### src/rtl/mem_arbiter_ctrl.sv
// Two-port (instruction/data) memory arbiter onto a single RAM port with
// fair tie-breaking, abort on request drop, per-transaction timeout and sticky error.
module mem_arbiter_ctrl #(
    parameter int          TIMEOUT  = 16,
    parameter logic [31:0] ERR_WORD = 32'hBAD1BAD1
) (
    input  logic        CLK,
    input  logic        nRST,
    input  logic        iREN,
    input  logic [31:0] iaddr,
    output logic        iwait,
    output logic [31:0] iload,
    input  logic        dREN,
    input  logic        dWEN,
    input  logic [31:0] daddr,
    input  logic [31:0] dstore,
    output logic        dwait,
    output logic [31:0] dload,
    output logic        ramREN,
    output logic        ramWEN,
    output logic [31:0] ramaddr,
    output logic [31:0] ramstore,
    input  logic [31:0] ramload,
    input  logic [1:0]  ramstate,
    output logic        err
);
    localparam int          CW         = (TIMEOUT < 2) ? 1 : $clog2(TIMEOUT);
    localparam logic [CW-1:0] CNT_LAST = CW'(TIMEOUT - 1);
    localparam logic [1:0]  RAM_ACCESS = 2'd2;
    localparam logic [1:0]  RAM_ERROR  = 2'd3;

    typedef enum logic [1:0] {IDLE, SERVE_I, SERVE_D} state_t;

    state_t          r_state;
    logic            r_last_d;
    logic            r_wr;
    logic [31:0]     r_addr;
    logic [31:0]     r_store;
    logic [31:0]     r_iload;
    logic [31:0]     r_dload;
    logic [CW-1:0]   r_cnt;
    logic            r_err;

    logic            w_pend_d;
    logic            w_hold;
    logic            w_acc;
    logic            w_fail;
    logic            w_done;
    logic            w_grant_d;
    logic [31:0]     w_rdata;

    assign w_pend_d  = dREN | dWEN;
    // The served side must still be requesting; otherwise the transaction is aborted.
    assign w_hold    = (r_state == SERVE_I) ? iREN :
                       (r_state == SERVE_D) ? w_pend_d : 1'b0;
    assign w_acc     = w_hold && (ramstate == RAM_ACCESS);
    assign w_fail    = w_hold && !w_acc && ((ramstate == RAM_ERROR) || (r_cnt == CNT_LAST));
    assign w_done    = w_acc | w_fail;
    assign w_rdata   = w_acc ? ramload : ERR_WORD;
    assign w_grant_d = w_pend_d && (!iREN || !r_last_d);

    assign ramREN   = w_hold && ((r_state == SERVE_I) || !r_wr);
    assign ramWEN   = w_hold && (r_state == SERVE_D) && r_wr;
    assign ramaddr  = r_addr;
    assign ramstore = r_store;
    assign iwait    = !((r_state == SERVE_I) && w_done);
    assign dwait    = !((r_state == SERVE_D) && w_done);
    assign iload    = ((r_state == SERVE_I) && w_done) ? w_rdata : r_iload;
    assign dload    = ((r_state == SERVE_D) && w_done && !r_wr) ? w_rdata : r_dload;
    assign err      = r_err;

    always_ff @(posedge CLK or negedge nRST) begin
        if (!nRST) begin
            r_state  <= IDLE;
            r_last_d <= 1'b0;
            r_wr     <= 1'b0;
            r_addr   <= '0;
            r_store  <= '0;
            r_iload  <= '0;
            r_dload  <= '0;
            r_cnt    <= '0;
            r_err    <= 1'b0;
        end else begin
            case (r_state)
                IDLE: begin
                    r_cnt <= '0;
                    if (w_grant_d) begin
                        r_state  <= SERVE_D;
                        r_addr   <= daddr;
                        r_wr     <= dWEN;
                        r_store  <= dstore;
                        r_last_d <= 1'b1;
                    end else if (iREN) begin
                        r_state  <= SERVE_I;
                        r_addr   <= iaddr;
                        r_wr     <= 1'b0;
                        r_last_d <= 1'b0;
                    end
                end
                SERVE_I, SERVE_D: begin
                    r_cnt <= r_cnt + 1'b1;
                    if (!w_hold || w_done)
                        r_state <= IDLE;
                    if (w_fail)
                        r_err <= 1'b1;
                    if (w_done && (r_state == SERVE_I))
                        r_iload <= w_rdata;
                    if (w_done && (r_state == SERVE_D) && !r_wr)
                        r_dload <= w_rdata;
                end
                default: r_state <= IDLE;
            endcase
        end
    end
endmodule

### config.mk
export PLATFORM = ihp-sg13g2
export DESIGN_NAME = mem_arbiter_ctrl
export DESIGN_NICKNAME = d
export VERILOG_FILES = /design/src/rtl/mem_arbiter_ctrl.sv
export SDC_FILE = /design/constraint.sdc
export NUM_CORES = 1
export LEC_CHECK = 0
export ABC_CLOCK_PERIOD_IN_PS = 1350
export BUFFER_PORTS_ARGS = -buffer_cell sg13g2_buf_2
export CAP_MARGIN = 20
export CORE_MARGIN = 24
export CORE_UTILIZATION = 46
export DETAILED_ROUTE_END_ITERATION = 8
export GPL_TIMING_DRIVEN = 0
export PLACE_DENSITY_LB_ADDON = 0.1
export RECOVER_POWER = 25
export SLEW_MARGIN = 20
export SYNTH_ARGS = -nofsm -noshare
export SYNTH_HDL_FRONTEND = slang
export SYNTH_SLANG_ARGS = --single-unit
export TNS_END_PERCENT = 30
### constraint.sdc
create_clock -name CLK -period 1.35 [get_ports CLK]
set_clock_uncertainty 0.05 [all_clocks]
set_input_delay 0.27 -clock CLK [delete_from_list [all_inputs] [get_ports CLK]]
set_output_delay 0.27 -clock CLK [all_outputs]
set_load 0.005 [all_outputs]
==> qor.csv, run 1 <==
metric,value,unit
status,"complete, but fails checks",
failing checks,"fanout limit, setup timing",
Pleak,664,nW
final net count,1147,
Psw,4.67,mW
Worst VDD drop,19700,uV
Core Area,26100,um^2
Initial Util,47.8,%
clock power share,25.4,%
CTS max path bufs,3,
Tapcells,0,
pins over their fanout limit,1,
worst path cell trace,buf_2 > nor2b_2 > a22oi_1 > buf_1 > buf_1 > buf_1 > buf_1 > buf_1 > buf_1 > buf_1 > buf_1 > buf_1 > buf_2 > a21oi_2 > buf_2,
Metal3 routed WL,16.3,mm
Layout Area Growth over Synthesis,49.6,%
HPWL Detailed,27.6,mm
register area share after synthesis,53.9,%
Setup WS pre-CTS,-1.17,ns
# DRC,0,
total of max-cap violations,0,
Metal2 Routed Length,19.0,mm
Syn Inst Count,556,
Non-Filler Instances,1019,
Reg power frac,42.7,%
startpoint types,register,
Critical Path Start,r_state[1]$_DFFE_PN0P_,
row count,42,
drt total wl,36.1,mm
worst skew pair latency,0.36,ns
register bit total from synthesis,137,
unrepaired setup endpoints after global routing,true,
H-tree levels,5,
total power,19.8,mW
io pins,268,
worst min path class,input port to register,
Crit Path Category,register to output port,
via count,6006,
Num CTS Buffers,49,
clk slew on worst S/H paths,0.03,ns
die height,212,um
placed cells,886,
mapped cell area,12400,um^2
Int Power,15.1,mW
hold depth,3,
crit end category,output port,
clock period minus worst slack,2.04,ns
Post-DRT Antenna Nets,0,
R2R cell count,10,
CTS root buf,buf_8,
Final Core Density,71.5,%
Worst R2R End,r_dload[10]$_DFFE_PN0P_,
Final setup viols,164,
pwr dens,1060,nW/um^2
Initial DRT Pass Iterations,5,
routed len/inst,35.5,um
Yosys cell types,28,
die area,45200,um^2
largest net degree at the start of global routing,17,
I/O Buffers,267,
initial antenna violation count,0,
ANT cells,0,
"Arr. time, crit path",1.72,ns
leading area contributor after synthesis,dfrbpq_1,
Ys Warns,1,
Worst Path Required,1.03,ns
"Hold Vio Cnt, Final",0,
Clock Sinks,137,
Avg Inst Size Synth,22.4,um^2
TritonCTS clock tree,built,
"Top FF cell, synth",dfrbpq_1,
Reg2Reg Setup Slack,-0.38,ns
achievable clock frequency,491,MHz
FF-to-FF Start,r_state[0]$_DFFE_PN0P_,
Syn Nets,691,
first-pass GRT wire length,51.5,mm
GR Overflow Total,0,
share of cells above drive strength 1,41.1,%
Final period util,151,%
worst slew pin tran,0.259,ns
DRT iter0 DRCs,247,
PnR worst setup slack,-0.688,ns
crit path max fanout,3,
gr usage total,10.4,%
Area contributors post-synth,"dfrbpq_1, mux2_1, nand3_1",
area share of the leading cell type in the synthesized netlist,53.9,%
most frequent cells after synthesis,"mux2_1, dfrbpq_1, nand2_1",
Comb pwr share,31.9,%
Worst setup endpoint,ramREN,
Critical-path top delay cell,dfrbpq_2,
number of global-route vias before repair,6545,
drt via density,5.89,
max incr delay on CP,0.20,ns
switching portion of total power,23.6,%
die width,212,um
most common cell in the netlist,mux2_1,
DR WL Metal4,828,um
Slew Limit Fails,0,
slew margin rel.,89.7,%
CP most frequent cell,buf_1,
worst hold slack,0.0360,ns
Final GP Congestion,0.639,
[worst min path at each step]
stage                                 start                 endpoint  slack, ns
floorplan              r_cnt[1]$_DFFE_PN0P_     r_cnt[1]$_DFFE_PN0P_       0.23
global placement    ramaddr[10]$_DFFE_PN0P_  ramaddr[10]$_DFFE_PN0P_       0.25
CTS                               daddr[16]  ramaddr[16]$_DFFE_PN0P_       0.01
finish                            daddr[27]  ramaddr[27]$_DFFE_PN0P_       0.04
detailed placement          err$_DFFE_PN0P_          err$_DFFE_PN0P_       0.25
global route                      daddr[27]  ramaddr[27]$_DFFE_PN0P_       0.02
[cell families after synthesis]
kind of cell | Yosys count | synth area share, %
flops | 137 | 53.9
compound gates | 14 | 1.06
mux | 162 | 23.6
simple gates | 197 | 14.7
buf+inv | 46 | 6.73
[flip-flops by register name, indices dropped and copies added (netlist names)]
| signal | count |
|---|---|
| err | 1 |
| r_iload | 32 |
| r_dload | 32 |
| ramstore | 32 |
| r_last_d | 1 |
| r_state | 2 |
| ramaddr | 32 |
| r_wr | 1 |
| r_cnt | 4 |
[area by class of cell]
| class | count | area (um^2) |
|---|---|---|
| Buffer | 41 | 918 |
| Clock buffer | 49 | 1500 |
| Clock inverter | 9 | 49.0 |
| Fill cell | 1135 | 7440 |
| Inverter | 2 | 10.9 |
| Multi-Input combinational cell | 373 | 4930 |
| Sequential cell | 137 | 6720 |
| Timing Repair Buffer | 408 | 4500 |
[what timing repair did]
item                       4_1_cts  5_1_grt
setup buffers                   78       25
resized for setup              103       36
setup endpoints to repair      194      188
pin swaps                        9        4
hold buffers                     0        0
[stage by stage]
stage | TNS (ns) | instance area [um^2]
2_1_floorplan | -1.98 | 12400
3_3_place_gp | -134.43 | 14900
3_5_place_dp | -126.57 | 15300
4_1_cts | -56.63 | 18400
5_1_grt | -67.81 | 18600
6_report | -54.01 | 18600
[layer usage]
metal,track usage (%),share of wire [%]
Metal2,25.3,53
Metal3,16.8,45
Metal4,0.330,2.3
Metal5,0,0.017
[critical path, delay by kind of cell (launching register included)]
family | cells | cell delay (ns)
buffers and inverters | 12 | 0.93
flip-flops | 1 | 0.20
AO/OA/AOI/OAI | 2 | 0.19
AND/OR/NAND/NOR | 1 | 0.03
[power groups by stage]
| stage | Sequential (mW) | Clock (mW) | Combinational (mW) |
|---|---|---|---|
| 6_report | 8.43 | 5.02 | 6.31 |
| 5_1_grt | 8.55 | 5.27 | 6.79 |
| 4_1_cts | 8.41 | 5.07 | 6.11 |
| 3_5_place_dp | 8.42 | 0 | 5.42 |
| 3_3_place_gp | 8.39 | 0 | 5.08 |
| 2_1_floorplan | 8.31 | 0 | 2.95 |
[cells in the final DEF (no fill, tap or decap)]
master    netlist  layout
nor4_2          1       1
and3_2          0       6
mux2_1        162     162
o21ai_1         5       5
nand3b_1       21      21
a22oi_1         1       1
buf_4           6       8
nor2b_2         2       3
or2_1           2       2
and3_1         15       9
a21o_1          1       1
nor2b_1         3       2
dfrbpq_2        0       6
nor3_1          4       2
buf_16          6      46
a21oi_1         7       6
buf_2           4     283
or3_1           1       1
nand2b_2        1       2
buf_1          14     101
and2_1          2       2
nand2b_1        5       4
inv_1           2      11
dfrbpq_1      137     131
nand3_1        66      66
nand4_1         1       1
buf_8          14      60
nor3_2          1       3
nor2_1          5       5
a21oi_2         0       1
nand2_1        67      67
Power figures use the tool's default switching activity.
==> inputs of run 2 (changes only) <==
--- a/config.mk
+++ b/config.mk
@@ -11,7 +11,6 @@
 export CORE_MARGIN = 24
 export CORE_UTILIZATION = 46
 export DETAILED_ROUTE_END_ITERATION = 8
-export GPL_TIMING_DRIVEN = 0
 export PLACE_DENSITY_LB_ADDON = 0.1
 export RECOVER_POWER = 25
 export SLEW_MARGIN = 20
==> run 2 against run 1 <==
  * The run still ends with fanout limit, setup timing unresolved
  * Cell count is 1.9% higher
  * Sequential power hardly changed
  * Total power decreased by 2.5%
  * Core utilization shrank 2.7 points
  * Critical path type unchanged
  * Register-to-register slack got worse by 0.12 ns
  * Largest cell class unchanged
  * First-iteration DRC count rose by 48%
==> qor.csv, run 2 (synthesis results as in run 1) <==
metric,value,unit,change
status,"complete, but fails checks",,
failing checks,"fanout limit, setup timing",,
Final GP Congestion,0.627,,-1.9%
Multi-input gate area,4910,um^2,-0.26%
Int Power,14.8,mW,-2.0%
worst min path class,input port to register,,
total of max-cap violations,0,,unchanged
Reg power frac,43.8,%,+1.1 points
Tapcells,0,,unchanged
"Arr. time, crit path",1.65,ns,-0.07 ns
PnR worst setup slack,-0.620,ns,+0.0678 ns
clock power share,25.9,%,+0.5 points
Pleak,675,nW,+1.6%
first-pass GRT wire length,48.2,mm,-6.3%
Core Area,26100,um^2,unchanged
crit path max fanout,8,,+5
gr usage total,9.51,%,-0.88 points
DRT iter0 DRCs,365,,+48%
worst skew pair latency,0.36,ns,about the same
Clock Sinks,137,,unchanged
share of cells above drive strength 1,39.6,%,-1.5 points
HPWL Detailed,25.7,mm,-7.0%
# DRC,0,,unchanged
Layout Area Growth over Synthesis,44.1,%,
CTS max path bufs,3,,unchanged
drt via density,5.72,,-3.0%
Num CTS Buffers,49,,unchanged
unrepaired setup endpoints after global routing,true,,
worst slew pin tran,0.341,ns,+0.0820 ns
I/O Buffers,267,,unchanged
die height,212,um,unchanged
startpoint types,register,,
io pins,268,,unchanged
Crit Path Category,register to output port,,
Final period util,146,%,-5.0 points
largest net degree at the start of global routing,17,,unchanged
Post-DRT Antenna Nets,0,,unchanged
H-tree levels,5,,unchanged
Slew Limit Fails,0,,unchanged
pwr dens,1070,nW/um^2,+1.3%
achievable clock frequency,508,MHz,+3.4%
Total Neg Setup Slack,-43.96,ns,+10.05 ns
pins over their fanout limit,1,,unchanged
"commonest non-fill, non-tap cell in the layout",buf_2,,
Register Area,6720,um^2,-0.11%
number of global-route vias before repair,6500,,-0.69%
ANT cells,0,,unchanged
worst hold slack,0.0348,ns,-0.00123 ns
switching portion of total power,23.2,%,-0.44 points
GR Overflow Total,0,,unchanged
row count,42,,unchanged
TritonCTS clock tree,built,,
hold_buf cts,0,,unchanged
Worst VDD drop,19500,uV,-1.4%
Comb pwr share,30.3,%,-1.6 points
Setup WS pre-CTS,-0.361,ns,+0.805 ns
Fill cells,1193,,+5.1%
CTS root buf,buf_8,,
clk slew on worst S/H paths,0.02,ns,about the same
Final setup viols,131,,-20%
final net count,1166,,+1.7%
via count,5934,,-1.2%
crit end category,output port,,
die area,45200,um^2,unchanged
Initial DRT Pass Iterations,4,,-1
Initial Util,47.8,%,unchanged
clock period minus worst slack,1.97,ns,-0.0678 ns
die width,212,um,unchanged
Worst Path Required,1.03,ns,about the same
Psw,4.47,mW,-4.3%
"commonest non-fill, non-tap cells in the layout","buf_2, mux2_1, dfrbpq_1, buf_1, buf_8",,
routed len/inst,31.2,um,-12%
drt total wl,32.4,mm,-10%
R2R cell count,19,,+9
hold depth,3,,unchanged
initial antenna violation count,0,,unchanged
"Hold Vio Cnt, Final",0,,unchanged
slew margin rel.,86.4,%,-3.3 points
## run 2: cell count changes in the layout (fill, tap and decap cells not counted), sizes merged
cell,previous run,this run
buf,498,517
## run 2: layout make-up
| cell class | count | area share, % |
|---|---|---|
| Timing Repair Buffer | 468 | 26.4 |
| Inverter | 2 | 0.0607 |
| Multi-Input combinational cell | 373 | 27.4 |
| Clock inverter | 9 | 0.273 |
| Sequential cell | 137 | 37.5 |
| Clock buffer | 49 | 8.39 |
## run 2: worst max-delay path, stage by stage, from the launching register on
cell      delay, ns
dfrbpq_2       0.20
buf_8          0.08
buf_8          0.07
nand2b_2       0.10
o21ai_1        0.19
buf_8          0.15
buf_2          0.11
nand3b_1       0.13
mux2_1         0.16
buf_2          0.09
## run 2: repair_timing
action | CTS | global route
endpoints found under the setup margin | 129 | 141
resized for setup | 31 | 37
pin swaps | 11 | 10
cloned | 0 | 0
setup buffers | 38 | 14
## run 2: per-layer routing
layer   vias up  routed length [um]  track usage [%]
Metal1     3041                   -                -
Metal2     2766               17000             23.5
Metal3      127               14300             15.1
Metal4        0                1170            0.340
Metal5        -                   0                0
## run 2: path summary, 6_finish.rpt
check / startpoint / end / slack [ns]
setup reg to reg: r_state[0]$_DFFE_PN0P_ / err$_DFFE_PN0P_ / -0.50
hold / removal: daddr[0] / ramaddr[0]$_DFFE_PN0P_ / 0.03
hold reg to reg: ramaddr[29]$_DFFE_PN0P_ / ramaddr[29]$_DFFE_PN0P_ / 0.26
setup / recovery: r_state[0]$_DFFE_PN0P_ / dload[16] / -0.62
min in group asynchronous: nRST / r_iload[3]$_DFFE_PN0P_ / 0.35
max in group asynchronous: nRST / ramaddr[31]$_DFFE_PN0P_ / 0.53
## run 2: stage by stage
step / area, um^2 / power, mW / cells / util [%]
final: 17900 / 19.3 / 1038 / 68.8
after global placement: 15700 / 13.7 / 931 / 60.1
after detailed placement: 15700 / 13.9 / 931 / 60.1
after global routing: 17900 / 20.2 / 1038 / 68.8
after floorplan: 12400 / 11.3 / 556 / -
after CTS: 17800 / 19.3 / 1027 / 68.2
## run 2: power by group through the flow
stage | clock network, mW | logic (mW) | registers, mW
2_1_floorplan | 0 | 2.95 | 8.31
3_3_place_gp | 0 | 5.32 | 8.42
3_5_place_dp | 0 | 5.45 | 8.45
4_1_cts | 5.03 | 5.80 | 8.44
5_1_grt | 5.25 | 6.39 | 8.57
6_report | 4.99 | 5.85 | 8.43
==> inputs of run 3 (changes only) <==
--- a/config.mk
+++ b/config.mk
@@ -9,7 +9,7 @@
 export BUFFER_PORTS_ARGS = -buffer_cell sg13g2_buf_2
 export CAP_MARGIN = 20
 export CORE_MARGIN = 24
-export CORE_UTILIZATION = 46
+export CORE_UTILIZATION = 40
 export DETAILED_ROUTE_END_ITERATION = 8
 export PLACE_DENSITY_LB_ADDON = 0.1
 export RECOVER_POWER = 25
==> run 3 against run 2 <==
  * The run still ends with fanout limit, setup timing unresolved
  * Cell area grew 1.8%
  * Flip-flop and latch count is the same
  * Largest cell class unchanged
  * Global-route usage shrank 1.1 points
==> qor.csv, run 3 (synthesis results as in run 1) <==
metric,value,unit,change
crit path max fanout,8,,unchanged
"Hold Vio Cnt, Final",0,,unchanged
Num CTS Buffers,49,,unchanged
Reg2Reg Setup Slack,-0.49,ns,about the same
GR Overflow Total,0,,unchanged
pins over their fanout limit,1,,unchanged
ANT cells,0,,unchanged
Multi-input gate area,4910,um^2,-0.15%
CTS max path bufs,3,,unchanged
Psw,4.40,mW,-1.5%
Comb pwr share,30.2,%,about the same
clock power share,26.0,%,about the same
Metal3 routed WL,15.7,mm,+10%
"commonest non-fill, non-tap cell in the layout",buf_2,,
Tapcells,0,,unchanged
Fill cells,1567,,+31%
H-tree levels,5,,unchanged
crit end category,output port,,
achievable clock frequency,528,MHz,+4.0%
status,"complete, but fails checks",,
largest net degree at the start of global routing,17,,unchanged
Pleak,941,nW,+39%
DRT iter0 DRCs,195,,-47%
"commonest non-fill, non-tap cells in the layout","buf_2, mux2_1, dfrbpq_1, buf_1, nand2_1",,
clk slew on worst S/H paths,0.02,ns,about the same
Final period util,140,%,-5.6 points
FF-to-FF Start,r_cnt[1]$_DFFE_PN0P_,,
routed len/inst,30.9,um,-1.0%
gr usage total,8.44,%,-1.1 points
DR WL Metal4,261,um,-78%
die height,224,um,+5.6%
total of max-cap violations,0,,unchanged
Worst Path Required,1.03,ns,about the same
row count,46,,+9.5%
number of global-route vias before repair,6696,,+3.0%
Final Core Density,59.6,%,-9.2 points
Crit Path Category,register to output port,,
Layout Area Growth over Synthesis,46.7,%,
drt via density,5.56,,-2.7%
Worst VDD drop,15100,uV,-22%
clock period minus worst slack,1.90,ns,-0.0750 ns
Min-Delay Startpoint,daddr[8],,
final net count,1181,,+1.3%
"Design Area, Final",18300,um^2,+1.8%
Register Area,6720,um^2,unchanged
first-pass GRT wire length,48.3,mm,+0.18%
TritonCTS clock tree,built,,
Clock Sinks,137,,unchanged
worst slew pin tran,0.266,ns,-0.0749 ns
hold depth,3,,unchanged
initial antenna violation count,0,,unchanged
I/O Buffers,267,,unchanged
Non-Filler Instances,1053,,+1.4%
worst min path class,input port to register,,
unrepaired setup endpoints after global routing,true,,
PnR worst setup slack,-0.545,ns,+0.0750 ns
Worst Hold End,ramaddr[8]$_DFFE_PN0P_,,
switching portion of total power,22.9,%,-0.29 points
Initial DRT Pass Iterations,4,,unchanged
R2R cell count,22,,+3
Post-DRT Antenna Nets,0,,unchanged
slew margin rel.,89.4,%,+3.0 points
startpoint types,register,,
total power,19.2,mW,-0.26%
Final setup viols,92,,-30%
Final GP Congestion,0.591,,-5.8%
die width,224,um,+5.6%
pwr dens,1050,nW/um^2,-2.1%
share of cells above drive strength 1,40.3,%,+0.67 points
failing checks,"fanout limit, setup timing",,
worst skew pair latency,0.37,ns,about the same
Core Area,30600,um^2,+18%
Slew Limit Fails,0,,unchanged
Reg power frac,43.8,%,about the same
Worst R2R End,r_cnt[3]$_DFFE_PN0P_,,
Metal2 Routed Length,16.5,mm,-2.5%
drt total wl,32.5,mm,+0.41%
worst hold slack,0.0362,ns,+0.00140 ns
HPWL Detailed,25.6,mm,-0.48%
CTS root buf,buf_8,,
Int Power,14.8,mW,+0.11%
die area,50400,um^2,+12%
Post-DP Area,15800,um^2,+0.83%
Initial Util,40.6,%,-7.1 points
"Arr. time, crit path",1.58,ns,-0.07 ns
via count,5858,,-1.3%
io pins,268,,unchanged
# DRC,0,,unchanged
placed cells,939,,+0.86%
run 3: cell count changes in the layout (fill, tap and decap cells not counted), sizes merged:
cell | previous run | this run
buf | 517 | 528
dlygate4sd3 | 0 | 4
run 3: cell type report:
type	instances	area share, %
Sequential cell	137	36.8
Timing Repair Buffer	483	27.8
Multi-Input combinational cell	373	26.9
Clock buffer	49	8.24
Clock inverter	9	0.268
Inverter	2	0.0596
run 3: power by group through the flow:
stage	clock [mW]	combinational, mW	sequential [mW]
6_report	5.00	5.80	8.42
3_3_place_gp	0	5.36	8.42
2_1_floorplan	0	2.95	8.31
5_1_grt	5.27	6.33	8.54
3_5_place_dp	0	5.45	8.43
4_1_cts	5.06	5.79	8.42
run 3: critical path, cell delays in order, from the launching register on:
cell      delay, ns
dfrbpq_2       0.19
buf_8          0.08
nand2b_2       0.11
o21ai_1        0.12
buf_2          0.13
buf_16         0.09
buf_16         0.07
nand3b_1       0.15
mux2_1         0.18
buf_2          0.09
run 3: per-layer routing:
layer,share of wire [%],GRT usage [%]
Metal3,48,14.9
Metal2,51,19.3
Metal5,0,0
Metal4,0.80,0
run 3: metrics by stage:
| stage | setup TNS (ns) | setup WS [ns] |
|---|---|---|
| 2_1_floorplan | -1.98 | -0.0546 |
| 3_3_place_gp | -22.29 | -0.321 |
| 3_5_place_dp | -22.83 | -0.318 |
| 4_1_cts | -37.26 | -0.569 |
| 5_1_grt | -48.04 | -0.679 |
| 6_report | -34.78 | -0.545 |
run 3: worst max-delay path by stage:
stage | from | to | slack (ns) | cells past startpoint
after floorplan | dREN | dload[0] | -0.05 | 7
after global placement | dREN | dload[15] | -0.32 | 8
after detailed placement | dREN | dload[2] | -0.32 | 8
after CTS | r_state[0]$_DFFE_PN0P_ | iload[15] | -0.57 | 8
after global routing | r_state[0]$_DFFE_PN0P_ | iload[15] | -0.68 | 9
final | r_state[0]$_DFFE_PN0P_ | iload[15] | -0.55 | 9
run 3: repair_timing:
item                       CTS  global route
resized for setup           44            46
hold buffers                 0             4
hold endpoints to repair     0             4
setup endpoints to repair   98           151
setup buffers               62             8
pin swaps                   10             6
